`src/rtl/prog_fetch_arbiter.sv`:
```
// prog_fetch_arbiter: program ROM sequencer with a single-entry instruction register
// and a debug readback port that shares the ROM, with a bounded wait before a forced grant.
module prog_fetch_arbiter #(
   parameter int AW = 8,
   parameter int DW = 16,
   parameter logic [AW-1:0] RESET_VEC = '0,
   parameter int DBG_MAX_WAIT = 4
) (
   input  logic          clk,
   input  logic          rst_n,
   output logic [AW-1:0] rom_addr,
   input  logic [DW-1:0] rom_data,
   output logic [DW-1:0] ir,
   output logic          ir_valid,
   input  logic          ir_ready,
   output logic [AW-1:0] pc,
   input  logic          jump_en,
   input  logic [AW-1:0] jump_addr,
   input  logic          halt,
   input  logic          run,
   output logic          running,
   input  logic          dbg_req,
   input  logic [AW-1:0] dbg_addr,
   output logic [DW-1:0] dbg_data,
   output logic          dbg_ack
);
   localparam int CW = $clog2(DBG_MAX_WAIT + 1);
   typedef enum logic [1:0] {IDLE, FETCH, HALT} state_t;
   state_t state, state_n;
   logic [AW-1:0] fetch_pc;
   logic [CW-1:0] cnt;
   logic fetching, jump, needs_rom, grant, slot;
   assign fetching  = state == FETCH;
   assign running   = fetching;
   assign jump      = fetching && jump_en;
   assign needs_rom = fetching && (!ir_valid || ir_ready);
   // dbg_ack gating guarantees a single ack per held request
   assign grant     = dbg_req && !dbg_ack && !jump && (!needs_rom || cnt == CW'(DBG_MAX_WAIT));
   assign slot      = needs_rom && !grant;
   assign rom_addr  = jump ? jump_addr : grant ? dbg_addr : fetch_pc;
   always_comb begin
      state_n = state;
      if (fetching) begin
         if (halt) state_n = HALT;
      end else if (run) state_n = FETCH;
   end
   always_ff @(posedge clk) begin
      if (!rst_n) begin
         state    <= IDLE;
         fetch_pc <= RESET_VEC;
         ir       <= '0;
         ir_valid <= 1'b0;
         pc       <= '0;
         dbg_data <= '0;
         dbg_ack  <= 1'b0;
         cnt      <= '0;
      end else begin
         state   <= state_n;
         dbg_ack <= grant;
         if (grant) dbg_data <= rom_data;
         cnt <= grant || !dbg_req ? '0 : cnt == CW'(DBG_MAX_WAIT) ? cnt : cnt + 1'b1;
         if (fetching && halt) begin
            ir_valid <= 1'b0;
            // an unconsumed instruction is refetched on resume
            if (jump_en) fetch_pc <= jump_addr;
            else if (ir_valid && !ir_ready) fetch_pc <= pc;
         end else if (jump) begin
            ir       <= rom_data;
            pc       <= jump_addr;
            ir_valid <= 1'b1;
            fetch_pc <= jump_addr + 1'b1;
         end else if (slot) begin
            ir       <= rom_data;
            pc       <= fetch_pc;
            ir_valid <= 1'b1;
            fetch_pc <= fetch_pc + 1'b1;
         end else if (ir_valid && ir_ready) ir_valid <= 1'b0;
      end
   end
endmodule
```
`config.mk`:
```
export PLATFORM = ihp-sg13g2
export DESIGN_NAME = prog_fetch_arbiter
export DESIGN_NICKNAME = d
export VERILOG_FILES = /design/src/rtl/prog_fetch_arbiter.sv
export SDC_FILE = /design/constraint.sdc
export NUM_CORES = 1
export LEC_CHECK = 0
export BUFFER_PORTS_ARGS = -buffer_cell sg13g2_buf_4
export CAP_MARGIN = 30
export CORE_ASPECT_RATIO = 0.9
export CORE_MARGIN = 18
export CORE_UTILIZATION = 54
export DETAILED_ROUTE_END_ITERATION = 7
export GPL_TIMING_DRIVEN = 0
export PLACE_DENSITY = 0.82
export SYNTH_ARGS = -nofsm -noshare
export SYNTH_HDL_FRONTEND = slang
export SYNTH_SLANG_ARGS = --single-unit
```
`constraint.sdc`:
```
create_clock -name clk -period 1.62 [get_ports clk]
set_clock_uncertainty 0.1 [all_clocks]
set_input_delay 0 -clock clk [delete_from_list [all_inputs] [get_ports clk]]
set_output_delay 0 -clock clk [all_outputs]
set_load 0.05 [all_outputs]
```
==> impl_metrics.tcl, run 1 <==
set metrics [dict create \
    holdWs_ns 0.02087 \
    diodes 0 \
    seq_area_frac_synth 0.4722 \
    drt-total-wl_mm 15.27 \
    avgSynthCellArea_um2 15.68 \
    final_nets 630 \
    drt_iter0_drc 313 \
    drive_above_1_share 0.2153 \
    dpl.cell_count 532 \
    crit_path_start_kind "register" \
    crit_path_frequent_cell "buf_16" \
    gp_congestion 0.5013 \
    power.leakage_nw 179.9 \
    area_growth_pct 48.87 \
    fin_crit_sh 0.9774 \
    io_buffer_count 88 \
    finalNonFillerCells 590 \
    final_cell_mix "104 x buf_4, 68 x nand2_1, 55 x tiehi" \
    maxSlewViolCount 0 \
    cp.arrival_ns 1.48 \
    start_util 0.5591 \
    die_w_um 144.4 \
    clock-sinks 55 \
    crit_family "buffers and inverters" \
    hold_path_class "in2reg" \
    tns_ns 0 \
    drv_cap 0 \
    hold_violations 0 \
    post-route-drc-count 0 \
    pwr_density_cell_mw_per_mm2 382.0 \
    wl_per_cell_um 25.88 \
    crit_path_end_kind "primary output" \
    grt_remaining_overflow 0 \
    worstMarginPinSlew_ns 0.2687 \
    grt_pass1_vias 3442 \
    final_common_cell "buf_4" \
    die_h_um 133.5 \
    synthFlopType "dfrbpq_1" \
    clockBufferDepth 2 \
    ioPinCount 90 \
    synth.ff_latch_count 55 \
    clock_latency_ns 0.24 \
    syn-cell-area_mm2 0.005706 \
    grtUsageTotal 0.1063 \
    fin_ws_ns 0.03666 \
    vias 3434 \
    firstDrtPassIters 4 \
    slew_headroom 0.8928 \
    cts_root_buf "buf_4" \
    max_freq_mhz 631.6 \
    ir_worst_vdd_mv 3.429 \
    dpl_worst_slack_ns -0.3429 \
    cts.clk_slew.worst_paths_ns 0.05 \
    grt_pass1_wl_mm 23.24 \
    crit_chain "nor2b_2, buf_2, o21ai_1, buf_2, and2_1, buf_8, buf_16, buf_16, buf_16, o21ai_1, buf_4" \
    crit_required_ns 1.52 \
    syn_inst 364 \
    critical_path_class "reg2out" \
    postRouteAntennaNets 0 \
    cts_tree "built" \
    synth.distinct_cells 31 \
    die_area_mm2 0.01927 \
    drv_fanout 0 \
    std_cell_rows 25 \
    path_buf_inv 7 \
    cts-htree-levels 3 \
    hpwl_mm 11.28 \
    routed_via_density 5.820 \
    period_minus_slack_ns 1.583 \
    ys_warn_count 1 \
    path_max_fanout 8 \
    placeableCoreArea_mm2 0.01021 \
    cts_buffers 9 \
    status "finished clean" \
    grt_max_degree 9 \
    grt_antenna_before_repair 0 \
    critical-path-max-stage-delay_ns 0.19 \
    setup_viol 0 \
    p_total_mw 3.245 \
    rsz0062_at_grt "true" \
    n_tap_cell 0 \
    cp_slowest_cell "dfrbpq_1" \
]
-- synth_stat cells (2+ instances only) --
master     n  area [µm²]
nand3_1   10       90.72
nand4_1   17       185.1
nand2b_1  18       163.3
buf_2      4       36.29
and2_1    14       127.0
dfrbpq_1  55        2694
mux2_1    14       254.0
nor4_1     3       32.66
inv_1      8       43.55
nor2_1     5       36.29
nand2_1   68       493.5
buf_1     19       137.9
nor3_1     9       81.65
a221oi_1   4       58.06
o21ai_1   31       281.2
a21oi_1   32       290.3
and4_1     2       29.03
a22oi_1    8       86.79
nor2b_1    7       63.50
buf_4      3       43.55
a21o_1     7       88.91
buf_8      3       70.76
xor2_1     8       116.1
nor2b_2    2       25.40
xnor2_1    7       101.6
-- registers in the layout, indices dropped and copies added (netlist names) --
register and cells:
pc 8, ir_valid 1, dbg_ack 1, dbg_data 16, fetch_pc 8, ir 16
cnt 3, state 2
-- cell families after synthesis --
logic type | Yosys count | synth area share
AOI/OAI and AO/OA | 82 | 0.1411
muxes | 14 | 0.04452
xor gates and xnor gates | 15 | 0.03816
buffers and inverters | 37 | 0.05819
other | 1 | 0.001272
and+or+nand+nor | 160 | 0.2445
DFF | 55 | 0.4722
-- worst min-delay path, delay by kind of cell --
family / cells / cell delay (ns)
xor gates and xnor gates: 1 / 0.08
muxes: 1 / 0.11
AOI/OAI and AO/OA: 1 / 0.06
buffers and inverters: 1 / 0.07
-- through the flow --
step	utilization	cell area (µm²)
floorplan	-	6098
global placement	0.7227	7376
detailed placement	0.7412	7564
CTS	0.8126	8294
global route	0.8324	8495
finish	0.8324	8495
-- final timing paths --
path,from,end,slack [ns],cells past startpoint
worst min register to register,ir[4],ir[4],0.20,2
worst max register to register,state[0],ir[1],0.06,11
worst min-delay path,jump_addr[6],fetch_pc[6],0.02,4
worst max-delay path,state[0],rom_addr[4],0.04,11
-- per-layer routing --
layer / track usage / up-vias / wire (µm)
Metal3: 0.1628 / 141 / 6478
Metal4: 0 / 0 / 857
Metal1: - / 1696 / -
Metal2: 0.2786 / 1597 / 7933
Metal5: 0 / - / 0
-- power by group --
group	switching, mW	internal (mW)
Clock	0.291	0.207
Combinational	0.422	0.352
Sequential	0.0386	1.93
-- what timing repair did --
item	CTS	global route
resized for setup	15	17
hold buffers	28	0
setup buffers	11	10
setup endpoints to repair	47	35
hold endpoints to repair	47	0
pin swaps	2	7
-- layout make-up --
type                            instances  area [µm²]
Clock inverter                          1       5.443
Clock buffer                            9       130.6
Timing Repair Buffer                  163        2206
Inverter                                8       43.55
Buffer                                 28       333.9
Fill cell                             392        1711
Sequential cell                        55        2696
Tie cell                               55       399.2
Multi-Input combinational cell        271        2680
Note: power is estimated with default switching activity, not from simulation.
==> run 2, diff against run 1 <==
==> constraint.sdc (replaced) <==
create_clock -name clk -period 1.65 [get_ports clk]
set_clock_uncertainty 0.1 [all_clocks]
set_input_delay 0 -clock clk [delete_from_list [all_inputs] [get_ports clk]]
set_output_delay 0 -clock clk [all_outputs]
set_load 0.05 [all_outputs]
==> run 2 against run 1 <==
  * First-iteration DRC count fell by 7.0%
  * Wire length rose by 0.42%
  * Combinational power fell by 2%
  * Die area did not move
  * Global-route usage fell by 0.15 points
  * Largest cell class unchanged
==> impl_metrics.tcl, run 2 (synthesized netlist as in run 1, its figures left out) <==
set metrics [dict create \
    status "finished clean" \
    p_comb_frac 0.237 \
    cts.clk_slew.worst_paths_ns 0.05 \
    placeableCoreArea_mm2 0.01021 \
    cp_slowest_cell "dfrbpq_1" \
    diodes 0 \
    cts_tree "built" \
    critical_path_class "reg2out" \
    dpl.cell_count 532 \
    crit_chain "nor2b_2, buf_2, o21ai_1, buf_2, and2_1, buf_8, buf_16, buf_16, buf_16, o21ai_1, buf_4" \
    start_util 0.5591 \
    n_tap_cell 0 \
    drt_iter0_drc 291 \
    hold_path_class "in2reg" \
    routed_via_density 5.843 \
    final_nets 625 \
    clock-sinks 55 \
    cp.arrival_ns 1.51 \
    cts-htree-levels 3 \
    wl_per_cell_um 26.21 \
    std_cell_rows 25 \
    fin_crit_sh 0.9750 \
    ir_worst_vdd_mv 6.227 \
    postRouteAntennaNets 0 \
    drv_fanout 0 \
    maxSlewViolCount 0 \
    firstDrtPassIters 4 \
    die_w_um 144.4 \
    hpwl_mm 11.28 \
    seq_power_share 0.608 \
    internal_power_mw 2.443 \
    crit_path_end_kind "primary output" \
    clockBufferDepth 2 \
    io_buffer_count 88 \
    cts_buffers 9 \
    fin_ws_ns 0.04124 \
    slew_headroom 0.8970 \
    drt-total-wl_mm 15.33 \
    worstMarginPinSlew_ns 0.2582 \
    path_max_fanout 8 \
    crit_required_ns 1.55 \
    grt_remaining_overflow 0 \
    drv_cap 0 \
    holdWs_ns 0.01729 \
    gp_congestion 0.5013 \
    rsz0062_at_grt "true" \
    finalCoreUtilization 0.8277 \
    power.leakage_nw 182.7 \
    cts_root_buf "buf_4" \
    period_minus_slack_ns 1.609 \
    post-route-drc-count 0 \
    grt_antenna_before_repair 0 \
    vias 3418 \
    ioPinCount 90 \
    final_common_cell "buf_4" \
    grt_pass1_vias 3443 \
    area_growth_pct 48.04 \
    die_h_um 133.5 \
    clock_latency_ns 0.24 \
    crit_path_start_kind "register" \
    reg_top3 "dbg_data x16, ir x16" \
    grt_max_degree 9 \
    power_frac_clock 0.155 \
    pwr_density_cell_mw_per_mm2 377.1 \
    setup_viol 0 \
    dpl_worst_slack_ns -0.3129 \
    die_area_mm2 0.01927 \
    grt_pass1_wl_mm 22.94 \
    hold_violations 0 \
    finalNonFillerCells 585 \
    crit_path_frequent_cell "buf_16" \
    switching_share 0.2329 \
    drive_above_1_share 0.2171 \
    netSwitchingPower_mw 0.7420 \
    max_freq_mhz 621.6 \
    critical-path-max-stage-delay_ns 0.19 \
    grtUsageTotal 0.1048 \
    final_cell_mix "102 x buf_4, 68 x nand2_1, 55 x tiehi" \
]
[run 2: changes by cell type in the layout (fill, tap and decap cells not counted), sizes merged]
cell and delta:
buf -5
[run 2: through the flow]
stage	power [mW]	TNS (ns)	instance area, µm²
finish	3.185	0	8448
global route	3.285	-0.2014	8448
CTS	3.140	0	8266
detailed placement	2.607	-6.906	7564
global placement	2.571	0	7376
floorplan	2.340	0	6098
[run 2: worst max-delay path, delay by kind of cell (launching register included)]
| kind | cells | cell delay [ns] |
|---|---|---|
| simple gates | 2 | 0.25 |
| compound gates | 2 | 0.17 |
| flops | 1 | 0.19 |
| buf+inv | 7 | 0.65 |
[run 2: final timing paths]
| path | endpoint | start | cells after the start | slack (ns) |
|---|---|---|---|---|
| hold reg to reg | ir[8] | ir[8] | 2 | 0.20 |
| setup / recovery | rom_addr[4] | state[0] | 11 | 0.04 |
| hold / removal | fetch_pc[6] | jump_addr[6] | 4 | 0.02 |
| setup reg to reg | ir[6] | state[0] | 9 | 0.06 |
[run 2: cell type report]
| cell class | instances | area [µm²] |
|---|---|---|
| plain buffers | 29 | 335.7 |
| repair buffers | 157 | 2157 |
| multi-input cells | 271 | 2680 |
| clock buffers | 9 | 130.6 |
| fillers | 392 | 1758 |
| clock inverters | 1 | 5.443 |
| flip-flops and latches | 55 | 2696 |
| inverters | 8 | 43.55 |
| tie cells | 55 | 399.2 |
[run 2: power groups by stage]
stage | registers [mW] | clock network [mW] | logic, mW
2_1_floorplan | 2.05 | 0 | 0.290
3_3_place_gp | 1.96 | 0 | 0.613
3_5_place_dp | 1.96 | 0 | 0.646
4_1_cts | 1.93 | 0.499 | 0.707
5_1_grt | 1.94 | 0.539 | 0.805
6_report | 1.94 | 0.494 | 0.756
[run 2: timing repair]
action	4_1_cts	5_1_grt
hold endpoints to repair	47	0
endpoints found under the setup margin	47	28
pin swaps	1	3
setup buffers	9	6
hold buffers	28	0
resized for setup	12	17
[run 2: metal layers]
layer | up-vias | share of wire | wire length (µm) | GRT usage
Metal5 | - | 0.0015 | 23 | 0
Metal4 | 4 | 0.058 | 891 | 0
Metal3 | 142 | 0.43 | 6541 | 0.1635
Metal2 | 1585 | 0.51 | 7877 | 0.2707
Metal1 | 1687 | - | - | -
==> run 3, diff against run 2 <==
--- a/config.mk
+++ b/config.mk
@@ -12,6 +12,7 @@
 export CORE_UTILIZATION = 54
 export DETAILED_ROUTE_END_ITERATION = 7
 export GPL_TIMING_DRIVEN = 0
+export MAX_ROUTING_LAYER = Metal4
 export PLACE_DENSITY = 0.82
 export SYNTH_ARGS = -nofsm -noshare
 export SYNTH_HDL_FRONTEND = slang
==> run 3 against run 2 <==
  * First-iteration DRC count is 1.7% lower
  * Wire length is 1.7% lower
  * Clock power hardly changed
  * Fmax is 0.38% lower
  * Non-clock buffer count is 3 lower
  * Final area is 0.34% lower
  * Sequential share of layout area is 0.13 points higher
  * Largest cell class unchanged
==> impl_metrics.tcl, run 3 (synthesized netlist as in run 1, its figures left out) <==
set metrics [dict create \
    drv_cap 0 \
    maxSlewViolCount 0 \
    critical-path-max-stage-delay_ns 0.19 \
    drt-total-wl_mm 15.07 \
    hpwl_mm 11.28 \
    ir_worst_vdd_mv 6.803 \
    critical_path_class "reg2out" \
    std_cell_rows 25 \
    grt_antenna_before_repair 0 \
    grt_remaining_overflow 0 \
    hold_path_class "in2reg" \
    crit_path_start_kind "register" \
    vias 3388 \
    hold_violations 0 \
    cts_root_buf "buf_4" \
    pwr_density_cell_mw_per_mm2 377.4 \
    clock_latency_ns 0.24 \
    crit_required_ns 1.55 \
    worstMarginPinSlew_ns 0.2710 \
    max_freq_mhz 619.2 \
    routed_via_density 5.821 \
    fillers 402 \
    reg_top3 "dbg_data x16, ir x16" \
    placeableCoreArea_mm2 0.01021 \
    rsz0062_at_grt "true" \
    gp_congestion 0.6200 \
    n_tap_cell 0 \
    setup_viol 0 \
    placed_area_mm2 0.007564 \
    grt_pass1_vias 3462 \
    drv_fanout 0 \
    cts.clk_slew.worst_paths_ns 0.05 \
    drt_iter0_drc 286 \
    cts_buffers 9 \
    die_w_um 144.4 \
    area_growth_pct 47.54 \
    clockBufferDepth 2 \
    grt_pass1_wl_mm 23.06 \
    die_area_mm2 0.01927 \
    final_cell_mix "101 x buf_4, 68 x nand2_1, 55 x tiehi" \
    diodes 0 \
    final_common_cell "buf_4" \
    crit_path_frequent_cell "buf_16" \
    crit_chain "nor2b_2, buf_2, o21ai_1, buf_2, and2_1, buf_8, buf_16, buf_16, buf_16, o21ai_1, buf_4" \
    holdWs_ns 0.01659 \
    io_buffer_count 88 \
    status "finished clean" \
    cts_tree "built" \
    stdcell_area_mm2 0.008419 \
    ioPinCount 90 \
    cp_slowest_cell "dfrbpq_1" \
    power.leakage_nw 182.5 \
    reg2reg_setup_slack_ns 0.08 \
    grtUsageTotal 0.1472 \
    cp.arrival_ns 1.51 \
    wl_per_cell_um 25.89 \
    firstDrtPassIters 5 \
    slew_headroom 0.8919 \
    grt_max_degree 9 \
    tns_ns 0 \
    drive_above_1_share 0.2165 \
    die_h_um 133.5 \
    start_util 0.5591 \
    clock-sinks 55 \
    cts-htree-levels 3 \
    crit_path_end_kind "primary output" \
    fin_crit_sh 0.9787 \
    final_nets 622 \
    post-route-drc-count 0 \
    postRouteAntennaNets 0 \
    period_minus_slack_ns 1.615 \
    path_max_fanout 8 \
]
[run 3: path summary, 6_finish.rpt]
path,depth (start not counted),startpoint,end
setup / recovery,11,state[0],rom_addr[4]
hold / removal,4,jump_addr[6],fetch_pc[6]
setup reg to reg,10,state[0],fetch_pc[4]
hold reg to reg,2,ir[4],ir[4]
[run 3: cell type report]
cell class / instances / area [µm²] / share of cell area
Sequential cell: 55 / 2698 / 0.3205
Multi-Input combinational cell: 271 / 2680 / 0.3183
Timing Repair Buffer: 154 / 2126 / 0.2526
Tie cell: 55 / 399.2 / 0.04741
Buffer: 29 / 335.7 / 0.03987
Clock buffer: 9 / 130.6 / 0.01552
Inverter: 8 / 43.55 / 0.005172
Clock inverter: 1 / 5.443 / 0.0006466
[run 3: worst max-delay path, delay by kind of cell, from the launching register on]
family                 cells  cell delay [ns]
AO/OA/AOI/OAI              2             0.16
buffers and inverters      7             0.66
flip-flops                 1             0.19
AND/OR/NAND/NOR            2             0.25
[run 3: what timing repair did]
action,CTS,global route
endpoints found under the setup margin,47,28
hold buffers,28,0
endpoints found under the hold margin,47,0
setup buffers,9,3
pin swaps,1,6
gates resized for setup,12,16
[run 3: layer usage]
metal | share of wire | track usage | wire length [µm]
Metal4 | 0.041 | 0 | 611
Metal2 | 0.53 | 0.2704 | 7965
Metal5 | 0 | - | 0
Metal3 | 0.43 | 0.1646 | 6491
[run 3: per-stage QoR]
| step | cells | worst slack (ns) | power [mW] | utilization |
|---|---|---|---|---|
| global route | 582 | -0.04872 | 3.281 | 0.8249 |
| global placement | 506 | 0.2451 | 2.571 | 0.7227 |
| finish | 582 | 0.03507 | 3.178 | 0.8249 |
| CTS | 579 | 0.0002941 | 3.140 | 0.8100 |
| floorplan | 418 | 0.1828 | 2.340 | - |
| detailed placement | 532 | -0.3129 | 2.607 | 0.7412 |
[run 3: power breakdown]
part	total [mW]	internal, mW	switching, mW
clock network	0.492	0.204	0.288
registers	1.94	1.90	0.0382
logic	0.750	0.338	0.411
